===== src/rtl/act_mem_mp_pkg.sv =====
// Shared MPU types for the multi-channel ACT memory.
// Contents: table geometry (BLOCK_COUNT), entry_t layout, owner_id_t,
// act_mp_state_t and the clear-sweep match helper.
package mpu_common;

  localparam int unsigned BLOCK_COUNT      = 16;
  localparam int unsigned BLOCK_COUNT_BITS = $clog2(BLOCK_COUNT);
  localparam int unsigned MASK_W           = 4;
  localparam int unsigned OWNER_W          = 4;
  localparam int unsigned RES_ID_W         = 8;

  typedef logic [OWNER_W-1:0] owner_id_t;

  typedef struct packed {
    logic                valid;
    logic [MASK_W-1:0]   read_mask;
    logic [MASK_W-1:0]   write_mask;
    owner_id_t           owner;
    logic [RES_ID_W-1:0] reservation_id;
  } entry_t;

  typedef enum logic [1:0] {
    ACT_INIT,
    ACT_OP,
    ACT_SWEEP
  } act_mp_state_t;

  // True when a sweep should zero this entry.
  function automatic logic clear_hit(entry_t e, logic owner_en, owner_id_t owner);
    return !owner_en || (e.valid && (e.owner == owner));
  endfunction

endpackage


===== src/rtl/act_mem_mp_if.sv =====
// Request/response and clear-command bundle for act_mem_mp.
// master: requesters drive req_valid/req_we/req_addr/req_wdata and clr_*;
//         they observe req_ready, rsp_valid, rsp_rdata, clr_done, bsy.
// slave : the table, opposite directions.
interface act_mem_mp_if #(
  parameter int unsigned NUM_CH = 2,
  parameter int unsigned AW     = 4
);
  import mpu_common::*;

  logic [NUM_CH-1:0]         req_valid;
  logic [NUM_CH-1:0]         req_ready;
  logic [NUM_CH-1:0]         req_we;
  logic [NUM_CH-1:0][AW-1:0] req_addr;
  entry_t                    req_wdata [NUM_CH];
  logic [NUM_CH-1:0]         rsp_valid;
  entry_t                    rsp_rdata;
  logic                      clr_req;
  logic                      clr_owner_en;
  owner_id_t                 clr_owner;
  logic                      clr_done;
  logic                      bsy;

  modport master (
    output req_valid, req_we, req_addr, req_wdata, clr_req, clr_owner_en, clr_owner,
    input  req_ready, rsp_valid, rsp_rdata, clr_done, bsy
  );

  modport slave (
    input  req_valid, req_we, req_addr, req_wdata, clr_req, clr_owner_en, clr_owner,
    output req_ready, rsp_valid, rsp_rdata, clr_done, bsy
  );

endinterface


===== src/rtl/act_mem_mp_rr_arbiter.sv =====
// Combinational round-robin arbiter.
// Ports: req (N requests), ptr (highest-priority index),
//        gnt (one-hot or zero), gnt_idx (index of the granted request).
module rr_arbiter #(
  parameter int unsigned N  = 2,
  parameter int unsigned PW = (N > 1) ? $clog2(N) : 1
) (
  input  logic [N-1:0]  req,
  input  logic [PW-1:0] ptr,
  output logic [N-1:0]  gnt,
  output logic [PW-1:0] gnt_idx
);

  logic [PW-1:0] cand;
  logic          found;

  // Walk from ptr, wrapping modulo N; the first set request wins.
  always_comb begin
    gnt     = '0;
    gnt_idx = '0;
    found   = 1'b0;
    cand    = '0;
    for (int unsigned k = 0; k < N; k++) begin
      cand = PW'((32'(ptr) + k) % N);
      if (!found && req[cand]) begin
        found        = 1'b1;
        gnt[cand]    = 1'b1;
        gnt_idx      = cand;
      end
    end
  end

endmodule


===== src/rtl/act_mem_mp.sv =====
// Multi-channel access control table memory with clear sweeps.
// Ports: clk, rst (sync, active-high); bus (slave modport) carrying
//   per-channel valid/ready requests, one-hot responses with shared data,
//   clear command (clr_req/clr_owner_en/clr_owner), clr_done pulse, bsy.
// After reset the table is zeroed one entry per cycle (INIT); a clear
// command zeroes all entries or one owner's entries the same way (SWEEP).
module act_mem_mp
  import mpu_common::*;
#(
  parameter int unsigned DEPTH  = BLOCK_COUNT,
  parameter int unsigned NUM_CH = 2
) (
  input  logic        clk,
  input  logic        rst,
  act_mem_mp_if.slave bus
);

  localparam int unsigned AW = $clog2(DEPTH);
  localparam int unsigned IW = AW + 1;
  localparam int unsigned PW = (NUM_CH > 1) ? $clog2(NUM_CH) : 1;
  localparam logic [IW-1:0] IDX_LAST = IW'(DEPTH - 1);

  entry_t            mem [DEPTH];

  act_mp_state_t     state_q, state_d;
  logic [IW-1:0]     idx_q, idx_d;
  logic [PW-1:0]     rr_ptr_q, rr_ptr_d;
  logic              own_en_q, own_en_d;
  owner_id_t         own_q, own_d;

  logic [NUM_CH-1:0] rsp_valid_q, rsp_valid_d;
  entry_t            rsp_rdata_q, rsp_rdata_d;
  logic              clr_done_q, clr_done_d;
  logic              bsy_q;

  logic [NUM_CH-1:0] arb_req, gnt;
  logic [PW-1:0]     gnt_idx;
  logic              xfer;

  logic              mem_we;
  logic [AW-1:0]     mem_waddr;
  entry_t            mem_wdata;

  logic [AW-1:0]     idx_addr;
  entry_t            sweep_cur;

  assign idx_addr  = idx_q[AW-1:0];
  assign sweep_cur = mem[idx_addr];

  // Grants only in OP; a clear command or reset in the same cycle blocks them.
  assign arb_req = (state_q == ACT_OP && !bus.clr_req && !rst) ? bus.req_valid : '0;

  rr_arbiter #(.N(NUM_CH), .PW(PW)) u_arb (
    .req     (arb_req),
    .ptr     (rr_ptr_q),
    .gnt     (gnt),
    .gnt_idx (gnt_idx)
  );

  assign xfer          = |gnt;
  assign bus.req_ready = gnt;
  assign bus.rsp_valid = rsp_valid_q;
  assign bus.rsp_rdata = rsp_rdata_q;
  assign bus.clr_done  = clr_done_q;
  assign bus.bsy       = bsy_q;

  // Next-state, memory write port and response staging.
  always_comb begin
    state_d     = state_q;
    idx_d       = idx_q;
    rr_ptr_d    = rr_ptr_q;
    own_en_d    = own_en_q;
    own_d       = own_q;
    mem_we      = 1'b0;
    mem_waddr   = idx_addr;
    mem_wdata   = '0;
    rsp_valid_d = '0;
    rsp_rdata_d = rsp_rdata_q;
    clr_done_d  = 1'b0;

    unique case (state_q)
      ACT_INIT: begin
        mem_we = 1'b1;
        idx_d  = idx_q + 1'b1;
        if (idx_q == IDX_LAST) begin
          state_d = ACT_OP;
          idx_d   = '0;
        end
      end

      ACT_OP: begin
        if (bus.clr_req) begin
          state_d  = ACT_SWEEP;
          idx_d    = '0;
          own_en_d = bus.clr_owner_en;
          own_d    = bus.clr_owner;
        end else if (xfer) begin
          rsp_valid_d = gnt;
          rr_ptr_d    = (gnt_idx == PW'(NUM_CH - 1)) ? '0 : gnt_idx + 1'b1;
          if (bus.req_we[gnt_idx]) begin
            mem_we      = 1'b1;
            mem_waddr   = bus.req_addr[gnt_idx];
            mem_wdata   = bus.req_wdata[gnt_idx];
            rsp_rdata_d = bus.req_wdata[gnt_idx];
          end else begin
            // Old contents: the memory array updates on the same edge.
            rsp_rdata_d = mem[bus.req_addr[gnt_idx]];
          end
        end
      end

      ACT_SWEEP: begin
        mem_we = clear_hit(sweep_cur, own_en_q, own_q);
        idx_d  = idx_q + 1'b1;
        if (idx_q == IDX_LAST) begin
          state_d    = ACT_OP;
          idx_d      = '0;
          clr_done_d = 1'b1;
        end
      end

      default: state_d = ACT_INIT;
    endcase
  end

  // Control and response registers.
  always_ff @(posedge clk) begin
    if (rst) begin
      state_q     <= ACT_INIT;
      idx_q       <= '0;
      rr_ptr_q    <= '0;
      own_en_q    <= 1'b0;
      own_q       <= '0;
      rsp_valid_q <= '0;
      rsp_rdata_q <= '0;
      clr_done_q  <= 1'b0;
      bsy_q       <= 1'b1;
    end else begin
      state_q     <= state_d;
      idx_q       <= idx_d;
      rr_ptr_q    <= rr_ptr_d;
      own_en_q    <= own_en_d;
      own_q       <= own_d;
      rsp_valid_q <= rsp_valid_d;
      rsp_rdata_q <= rsp_rdata_d;
      clr_done_q  <= clr_done_d;
      bsy_q       <= (state_d != ACT_OP);
    end
  end

  // Table storage; contents are established by the INIT pass, not by reset.
  always_ff @(posedge clk) begin
    if (mem_we && !rst) begin
      mem[mem_waddr] <= mem_wdata;
    end
  end

endmodule

===== src/flat_wrapper.sv =====
// flat-port wrapper written by rule: the top's interface ports become plain ports
module act_mem_mp_flat import mpu_common::*;
#(
  parameter int unsigned DEPTH  = BLOCK_COUNT,
  parameter int unsigned NUM_CH = 2
)
  (clk, rst, bus_req_valid, bus_req_we, bus_req_addr, bus_req_wdata, bus_clr_req, bus_clr_owner_en, bus_clr_owner, bus_req_ready, bus_rsp_valid, bus_rsp_rdata, bus_clr_done, bus_bsy);
  act_mem_mp_if #(.NUM_CH(NUM_CH)) bus_i ();
  input  logic clk;
  input  logic rst;
  input wire logic [$bits(bus_i.req_valid)-1:0] bus_req_valid;
  input wire logic [$bits(bus_i.req_we)-1:0] bus_req_we;
  input wire logic [$bits(bus_i.req_addr)-1:0] bus_req_addr;
  input wire logic [$bits(bus_i.req_wdata)-1:0] bus_req_wdata;
  input wire logic [$bits(bus_i.clr_req)-1:0] bus_clr_req;
  input wire logic [$bits(bus_i.clr_owner_en)-1:0] bus_clr_owner_en;
  input wire logic [$bits(bus_i.clr_owner)-1:0] bus_clr_owner;
  output wire logic [$bits(bus_i.req_ready)-1:0] bus_req_ready;
  output wire logic [$bits(bus_i.rsp_valid)-1:0] bus_rsp_valid;
  output wire logic [$bits(bus_i.rsp_rdata)-1:0] bus_rsp_rdata;
  output wire logic [$bits(bus_i.clr_done)-1:0] bus_clr_done;
  output wire logic [$bits(bus_i.bsy)-1:0] bus_bsy;
  assign bus_i.req_valid = bus_req_valid;
  assign bus_i.req_we = bus_req_we;
  assign bus_i.req_addr = bus_req_addr;
  assign bus_i.req_wdata = {>>{bus_req_wdata}};
  assign bus_i.clr_req = bus_clr_req;
  assign bus_i.clr_owner_en = bus_clr_owner_en;
  assign bus_i.clr_owner = bus_clr_owner;
  assign bus_req_ready = bus_i.req_ready;
  assign bus_rsp_valid = bus_i.rsp_valid;
  assign bus_rsp_rdata = bus_i.rsp_rdata;
  assign bus_clr_done = bus_i.clr_done;
  assign bus_bsy = bus_i.bsy;
  act_mem_mp #(.DEPTH(DEPTH), .NUM_CH(NUM_CH)) u_core (.clk(clk), .rst(rst), .bus(bus_i));
endmodule

===== config.mk =====
export PLATFORM = asap7
export DESIGN_NAME = act_mem_mp_flat
export DESIGN_NICKNAME = d
export VERILOG_FILES = /design/src/rtl/act_mem_mp_pkg.sv /design/src/rtl/act_mem_mp_if.sv /design/src/rtl/act_mem_mp_rr_arbiter.sv /design/src/rtl/act_mem_mp.sv /design/src/flat_wrapper.sv
export SDC_FILE = /design/constraint.sdc
export NUM_CORES = 1
export LEC_CHECK = 0
export ABC_AREA = 1
export BUFFER_PORTS_ARGS = -buffer_cell BUFx2_ASAP7_75t_R
export CELL_PAD_IN_SITES_DETAIL_PLACEMENT = 0
export CELL_PAD_IN_SITES_GLOBAL_PLACEMENT = 2
export CORE_UTILIZATION = 45
export CORNER = BC
export CTS_BUF_LIST = BUFx4_ASAP7_75t_R BUFx8_ASAP7_75t_R BUFx16f_ASAP7_75t_R
export CTS_CLUSTER_DIAMETER = 8
export DETAILED_ROUTE_END_ITERATION = 10
export GPL_ROUTABILITY_DRIVEN = 0
export PLACE_DENSITY_LB_ADDON = 0.1
export SLEW_MARGIN = 25
export SYNTH_ARGS = -nofsm -noshare
export SYNTH_HDL_FRONTEND = slang
export SYNTH_SLANG_ARGS = --single-unit

===== constraint.sdc =====
# times in ps, capacitances in fF
create_clock -name clk -period 805 [get_ports clk]
set_input_delay 241.5 -clock clk [delete_from_list [all_inputs] [get_ports clk]]
set_output_delay 241.5 -clock clk [all_outputs]
set_load 10 [all_outputs]

==> results of run 1 <==
[layout make-up]
class / instances / area [sq um] / area share
clock buffer: 53 / 15.69 / 0.03993
clock inverter: 18 / 2.027 / 0.005158
timing repair buffer: 160 / 14.99 / 0.03815
multi-input combinational: 2062 / 223.5 / 0.5690
tap: 266 / 7.757 / 0.01974
inverter: 422 / 18.66 / 0.04750
sequential: 378 / 110.2 / 0.2806
[logic make-up (layout without fill, tap and decap cells)]
logic type,after synthesis,in the layout,share of synthesized area
and+or+nand+nor,1215,1215,0.3510
DFF,378,378,0.2938
buffers and inverters,710,653,0.1134
AOI/OAI and AO/OA,847,847,0.2418
[cells in the mapped netlist, drive strengths merged]
cell type and n:
AND2 36, AO32 1, INV 422, DFFHQN 378
OAI21 99, OA21 18, AO22 1, AOI21 450
AND3 25, NOR3 336, NOR2 462, AO21 273
AOI211 2, AND4 1, NAND3 9, OA211 3
BUF 288, NAND2 345, OR4 1
[sequential cells by signal (all words and copies together), names as in the netlist, named ones only]
signal                cells
u_core.bus.bsy            1
u_core.own_en_q           1
u_core.bus.rsp_valid      2
u_core.idx_q              5
u_core.state_q            2
u_core.rr_ptr_q           1
u_core.bus.rsp_rdata     21
u_core.bus.clr_done       1
u_core.own_q              4
u_core.mem              336
[worst min-delay path, stage by stage, from the launching register on]
cell and delay [ps]:
DFFHQNx1_ASAP7_75t_R 34, INVx1_ASAP7_75t_R 8, AND3x1_ASAP7_75t_R 12
[worst min path at each step]
stage	start	to	slack (ps)	cells after the start
after detailed placement	u_core.idx_q[4]	u_core.idx_q[4]	43	2
after global placement	u_core.idx_q[4]	u_core.idx_q[4]	43	2
after CTS	u_core.idx_q[4]	u_core.idx_q[4]	44	2
after floorplan	u_core.idx_q[4]	u_core.idx_q[4]	42	2
final	u_core.idx_q[4]	u_core.idx_q[4]	44	2
after global routing	u_core.idx_q[4]	u_core.idx_q[4]	45	2
[power by group]
| part | internal [uW] | total (uW) | switching (uW) |
|---|---|---|---|
| clock | 559 | 903 | 344 |
| combinational | 216 | 611 | 395 |
| sequential | 905 | 951 | 46.5 |
| total | 1680 | 2470 | 785 |
[per-layer routing]
metal  up-vias  wire, um  global-route usage
M1        9820         -                   -
M2       14680      4312              0.3095
M3        1172      4667              0.2447
M4          74       679             0.02170
M5           2        96             0.01119
M6           2         0                   0
M7           -         0                   0
[stage by stage]
stage	power [uW]	instances
after floorplan	1515	3150
after global placement	1578	3288
after detailed placement	1583	3288
after CTS	2474	3359
after global routing	2531	3359
final	2466	3359
==> implementation parameters, run 1 <==
Parameter                              Value

Setup path
  Cell breakdown of the critical path ... BUFx2 -> OR4x1 -> NOR2x2 -> BUFx2
  Crit. End Element ... output port
  Critical Path Fanout Max ... 24
  Most used cell along the critical path ... BUFx2_ASAP7_75t_R
  Timing endpoint of the critical path ... bus_req_ready[1]
  Required @ worst endpoint ... 564 ps
  FF-to-FF setup slack ... 255 ps
  Number of stages on the worst setup path ... 4
  Worst r2r path cells ... 13
  End of the worst register-to-register path ... u_core.mem[10][5]
  Critical-path cell with the highest stage delay ... OR4x1_ASAP7_75t_R
  Critical setup path kind ... in2out
  Kind of start point of the critical path ... input port
  Largest stage delay, worst path ... 53 ps
  Data arrival, critical path ... 400 ps
  Worst Setup SP ... rst
  Worst path top cell family by delay ... simple AND/OR/NAND/NOR gates
  CP Buf/Inv Count ... 2

Floorplanning
  Floorplan die area ... 953.2 sq um
  Num rows ... 106
  Horizontal die dimension ... 30.87 um
  Die Ht ... 30.87 um
  I/O pin cnt ... 89
  Starting density of the core ... 0.4546
  Core area ... 825.3 sq um

Clocking
  Register clock-pin slew on the reported worst setup and hold paths ... 10 ps
  Clock Sinks ... 378
  Clock tree root buffer cell ... BUFx8_ASAP7_75t_R
  Post-CTS setup buffer count ... 0
  Post-cts gate resize count ... 0
  Clock tree from TritonCTS ... built
  Num CTS Buffers ... 39
  Clock latency of the later-clocked register in the worst-skew pair ... 73 ps
  Buffers from clock root to sink, at most ... 3
  CTS Hold Bufs ... 0
  Htree depth ... 2

Routing
  Remaining DRCs ... 0
  Overall routed net length ... 9.756 mm
  Number of detailed-routing iterations run before antenna repair ... 4
  DRT iter0 DRCs ... 277
  Vias after detailed routing ... 25750
  Antenna Violating Nets Remaining ... 0
  Wire per inst ... 2.904 um
  Post-DR vias/cell ... 7.665

STA
  Setup repair after global routing missed its margin ... no
  Final period utilization ... 0.7965
  Final critical-path required period ... 641.2 ps
  Worst clock skew ... 9.316 ps
  Worst path setup slack after routing ... 163.8 ps
  Max-slew violation total from the final report ... 0
  Count of final hold-check violations ... 0
  Final Setup Violations ... 0
  Worst hold slack ... 43.66 ps
  Transition time at the pin with the least slew margin ... 251.5 ps
  Sum of negative setup slack ... 0 ps
  Max Clock Freq ... 1.560 GHz
  Worst slew margin relative to its limit ... 0.2142

Synthesis
  Count of cell types in the netlist ... 30
  Total standard cell area after synthesis ... 375.2 sq um
  Warning count from the yosys run ... 1
  Sequential fraction of the synthesis area ... 0.2938
  Synthesized area per cell ... 0.1191 sq um
  Top cells by area, synth ... DFFHQNx1_ASAP7_75t_R 29%, NOR3x1_ASAP7_75t_R 14%, AOI21x1_ASAP7_75t_R 14%
  Syn nets ... 3212
  Post-Synthesis Cells ... 3150
  Fraction of post-synthesis cell area in the top cell type by area ... 0.2938
  Cell type with the highest aggregate area in the netlist ... DFFHQNx1_ASAP7_75t_R
  Total of flip-flops plus latches after synthesis ... 378

Run status
  Status ... finished, final reports clean

Final layout
  Utilization after layout ... 0.4760
  Number of diodes ... 0
  Most used cells in the layout excluding fill and tap cells ... 454 x NOR2x1_ASAP7_75t_R, 450 x AOI21x1_ASAP7_75t_R, 414 x INVx1_ASAP7_75t_R
  Count of nets after finishing ... 3125
  P&R area growth vs syn ... 4.718%
  Final design instance area without fill ... 392.9 sq um
  Final-layout fill cell count ... 4430
  Most common cell after layout, fill and taps aside ... NOR2x1_ASAP7_75t_R
  Ratio of cells with drive above 1 in the final layout ... 0.1015

Power
  Maximum VDD drop ... 2.248 mV
  Total power per unit cell area ... 6276 nW/um^2
  P_leak ... 0.2298 uW

GRT
  Total overflow reported by the global router ... 0
  Global-route usage over all layers ... 0.1214
  Wire length of the first global-routing pass ... 14.30 mm
  Maximum number of pins on one net before global-route repair ... 169
  Number of global-route vias before repair ... 23440

Placed design
  Half-perimeter wire length after detailed placement ... 5.446 mm
  Post-placement worst setup slack ... 115.6 ps
  Total cell area at the placement stage ... 375.2 sq um
  Count of buffers inserted at the top-level ports ... 88

Job
  Number of max-cap violations ... 0

Min path
  Type of the most critical hold path ... reg2reg
Note: power is estimated with default switching activity, not from simulation.
==> run 2, diff against run 1 <==
ABC_AREA = 0   (was 1)
CORE_UTILIZATION = 41   (was 45)
clock period = 640 ps   (was 805 ps; I/O delays follow)
==> run 2 against run 1 <==
  * Combinational power is 36% lower
  * Register-to-register slack got worse by 58 ps
  * Total power is 8.6% higher
  * Clock power grew 14%
  * Final cell count is 25% lower
  * Critical path type unchanged
==> implementation parameters, run 2 <==
Parameter                              Value

Synthesis
  Synthesized area per cell ... 0.1265 sq um (+6.2%)
  Dominant combinational cell family by area after synthesis ... compound AO/OA/AOI/OAI gates
  Post-synthesis share of cell area spent on and, or, nand and nor gates ... 0.2400 (-0.1110)
  Dominant register cell in the synthesized netlist ... DFFHQNx1_ASAP7_75t_R
  Count of cell types in the netlist ... 31 (+3.3%)
  Sequential fraction of the synthesis area ... 0.3825 (+0.08868)
  Warning count from the yosys run ... 1 (unchanged)
  Fraction of the mapped netlist area in compound gates ... 0.2720 (+0.03018)
  Total standard cell area after synthesis ... 288.2 sq um (-23%)
  Post-synth top cells ... 378 x DFFHQNx1_ASAP7_75t_R, 363 x AND3x1_ASAP7_75t_R, 345 x AOI21x1_ASAP7_75t_R
  Adder-cell share of the synthesized area ... 0 (unchanged)
  Async SR Flop Fraction ... 0 (unchanged)
  Fraction of post-synthesis cell area in the top cell type by area ... 0.3825 (+0.08868)
  Most used standard cell by instance count after synthesis ... DFFHQNx1_ASAP7_75t_R
  Area share of xor/xnor cells in the synthesized design ... 0.002226 (+0.002226)
  Top cells by area, synth ... DFFHQNx1_ASAP7_75t_R 38%, AOI21x1_ASAP7_75t_R 14%, AND3x1_ASAP7_75t_R 11%
  Cell type with the highest aggregate area in the netlist ... DFFHQNx1_ASAP7_75t_R
  Syn nets ... 2340 (-27%)
  Post-Synthesis Cells ... 2278 (-28%)
  Total of flip-flops plus latches after synthesis ... 378 (unchanged)

Final layout
  P&R area growth vs syn ... 5.287%
  Ratio of cells with drive above 1 in the final layout ... 0.2198 (+0.1183)
  Count of nets after finishing ... 2300 (-26%)
  Most used cells in the layout excluding fill and tap cells ... 377 x DFFHQNx1_ASAP7_75t_R, 363 x AND3x1_ASAP7_75t_R, 345 x AOI21x1_ASAP7_75t_R
  Number of diodes ... 0 (unchanged)
  Number of flip-flops under the largest register name ... 336 (unchanged)
  Most common cell after layout, fill and taps aside ... DFFHQNx1_ASAP7_75t_R
  Utilization after layout ... 0.4379 (-0.03819)
  Largest register by flop count ... u_core.mem

Routing
  M3 Routed Length ... 3.644 mm (-22%)
  Post-DR vias/cell ... 8.190 (+6.8%)
  DR top layer ... M5
  DRT iter0 DRCs ... 465 (+68%)
  Wire length on M4 ... 550 um (-19%)
  Wire per inst ... 3.078 um (+6.0%)
  M2 WL ... 3.428 mm (-21%)
  Remaining DRCs ... 0 (unchanged)
  Antenna Violating Nets Remaining ... 0 (unchanged)
  Vias after detailed routing ... 20550 (-20%)
  Number of detailed-routing iterations run before antenna repair ... 5 (+1)
  Overall routed net length ... 7.723 mm (-21%)

Power
  Maximum VDD drop ... 3.097 mV (+38%)
  Fraction of power consumed by combinational cells ... 0.147 (-0.101)
  P_leak ... 0.2015 uW (-12%)
  Sequential group share of total power ... 0.467 (+0.081)
  Total power per unit cell area ... 8822 nW/um^2 (+41%)
  Clock group share of total power ... 0.386 (+0.020)
  Internal power ... 1935 uW (+15%)
  Sum of internal, switching and leakage power ... 2677 uW (+8.6%)
  Switch share ... 0.2772 (-0.04118)
  Reported net switching power ... 742.1 uW (-5.5%)

Clocking
  CTS Hold Bufs ... 0 (unchanged)
  Clock latency of the later-clocked register in the worst-skew pair ... 73 ps (about the same)
  Post-cts gate resize count ... 0 (unchanged)
  Num CTS Buffers ... 36 (-7.7%)
  Clock tree from TritonCTS ... built
  Post-CTS setup buffer count ... 0 (unchanged)
  Clock tree root buffer cell ... BUFx8_ASAP7_75t_R
  Htree depth ... 2 (unchanged)
  Buffers from clock root to sink, at most ... 3 (unchanged)
  Clock Sinks ... 378 (unchanged)
  Register clock-pin slew on the reported worst setup and hold paths ... 10 ps (about the same)

GRT
  Maximum number of pins on one net before global-route repair ... 79 (-53%)
  Global-route usage over all layers ... 0.1115 (-0.009917)
  Total overflow reported by the global router ... 0 (unchanged)
  Number of global-route vias before repair ... 18180 (-22%)
  Wire length of the first global-routing pass ... 11.30 mm (-21%)

STA
  Transition time at the pin with the least slew margin ... 139.4 ps (-112.1 ps)
  Sum of negative setup slack ... 0 ps (unchanged)
  Worst path setup slack after routing ... 97.28 ps (-66.53 ps)
  Final critical-path required period ... 542.7 ps
  Max-slew violation total from the final report ... 0 (unchanged)
  Worst clock skew ... 8.003 ps (-1.313 ps)
  Final period utilization ... 0.8480
  Worst hold slack ... 36.13 ps (-7.534 ps)
  Max Clock Freq ... 1.843 GHz
  Setup repair after global routing missed its margin ... no
  Worst slew margin relative to its limit ... 0.5645 (+0.3503)
  Count of final hold-check violations ... 0 (unchanged)
  Final Setup Violations ... 0 (unchanged)

Placed design
  Count of buffers inserted at the top-level ports ... 88 (unchanged)
  Post-placement worst setup slack ... 74.13 ps (-41.51 ps)
  Half-perimeter wire length after detailed placement ... 4.932 mm (-9.4%)

Setup path
  Crit. End Element ... output port
  Kind of start point of the critical path ... input port
  Critical Path Fanout Max ... 11 (-54%)
  CP Buf/Inv Count ... 4 (+2)
  Critical setup path kind ... in2out
  Cell breakdown of the critical path ... BUFx2 -> INVx1 -> AND5x1 -> NAND2x2 -> INVx1 -> BUFx2
  Worst path top cell family by delay ... buffers and inverters
  Required @ worst endpoint ... 448 ps (-115 ps)
  Data arrival, critical path ... 351 ps (-49 ps)
  Largest stage delay, worst path ... 46 ps (-7 ps)
  Critical-path cell with the highest stage delay ... AND5x1_ASAP7_75t_R

Floorplanning
  Core area ... 693.0 sq um (-16%)
  I/O pin cnt ... 89 (unchanged)
  Floorplan die area ... 812.9 sq um (-15%)
  Horizontal die dimension ... 28.51 um (-7.7%)
  Starting density of the core ... 0.4159 (-0.03873)
  Die Ht ... 28.51 um (-7.7%)
  Num rows ... 97 (-8.5%)

Run status
  Status ... finished, final reports clean

Min path
  Type of the most critical hold path ... reg2reg

Job
  Number of max-cap violations ... 0 (unchanged)
run 2: worst paths after layout:
kind                    startpoint  depth (start not counted)               end  slack (ps)
setup / recovery               rst                          6  bus_req_ready[1]          97
hold / removal    u_core.mem[9][6]                          1  u_core.mem[9][6]          36
setup reg to reg          register                         12  u_core.mem[7][3]         198
hold reg to reg   u_core.mem[9][6]                          1  u_core.mem[9][6]          36
run 2: power groups by stage:
| stage | Sequential, uW | Clock (uW) | Combinational (uW) |
|---|---|---|---|
| after CTS | 1250 | 1040 | 394 |
| after global routing | 1260 | 1070 | 414 |
| after global placement | 1280 | 0 | 391 |
| after detailed placement | 1280 | 0 | 394 |
| after floorplan | 1260 | 0 | 360 |
| final | 1250 | 1030 | 394 |
run 2: cell families (layout without fill, tap and decap cells):
logic type                Yosys count  count (layout)
xor gates and xnor gates            4               4
buffers and inverters             434             422
AOI/OAI and AO/OA                 686             686
DFF                               378             378
and+or+nand+nor                   776             776
run 2: cell type report:
cell class	count	area, sq um
tap	243	7.086
inverter	220	9.667
clock buffer	46	13.22
sequential	378	110.2
clock inverter	20	3.208
multi-input combinational	1466	148.2
fill	3482	389.6
timing repair buffer	136	11.78
run 2: metrics by stage:
step                      instance area [sq um]  instances
after global routing                      303.4       2509
after CTS                                 303.4       2509
after detailed placement                  287.0       2443
after global placement                    287.0       2443
after floorplan                           288.2       2278
final                                     303.4       2509
run 2: routing by layer:
metal | GRT usage | vias to the layer above
M6 | 0 | 0
M7 | 0 | -
M1 | - | 7767
M2 | 0.2865 | 11710
M4 | 0.02389 | 97
M5 | 0.01318 | 0
M3 | 0.2188 | 972
run 2: worst register-to-register path, stage by stage (launching register included):
cell and delay, ps:
DFFHQNx2_ASAP7_75t_R 78, BUFx3_ASAP7_75t_R 46, AND2x2_ASAP7_75t_R 32, AO21x1_ASAP7_75t_R 15, AO22x1_ASAP7_75t_R 23, OR3x1_ASAP7_75t_R 25
NAND3x1_ASAP7_75t_R 12, AND5x1_ASAP7_75t_R 27, AO21x2_ASAP7_75t_R 31, BUFx6f_ASAP7_75t_R 33, BUFx3_ASAP7_75t_R 32, NAND2x2_ASAP7_75t_R 38
AOI21x1_ASAP7_75t_R 33
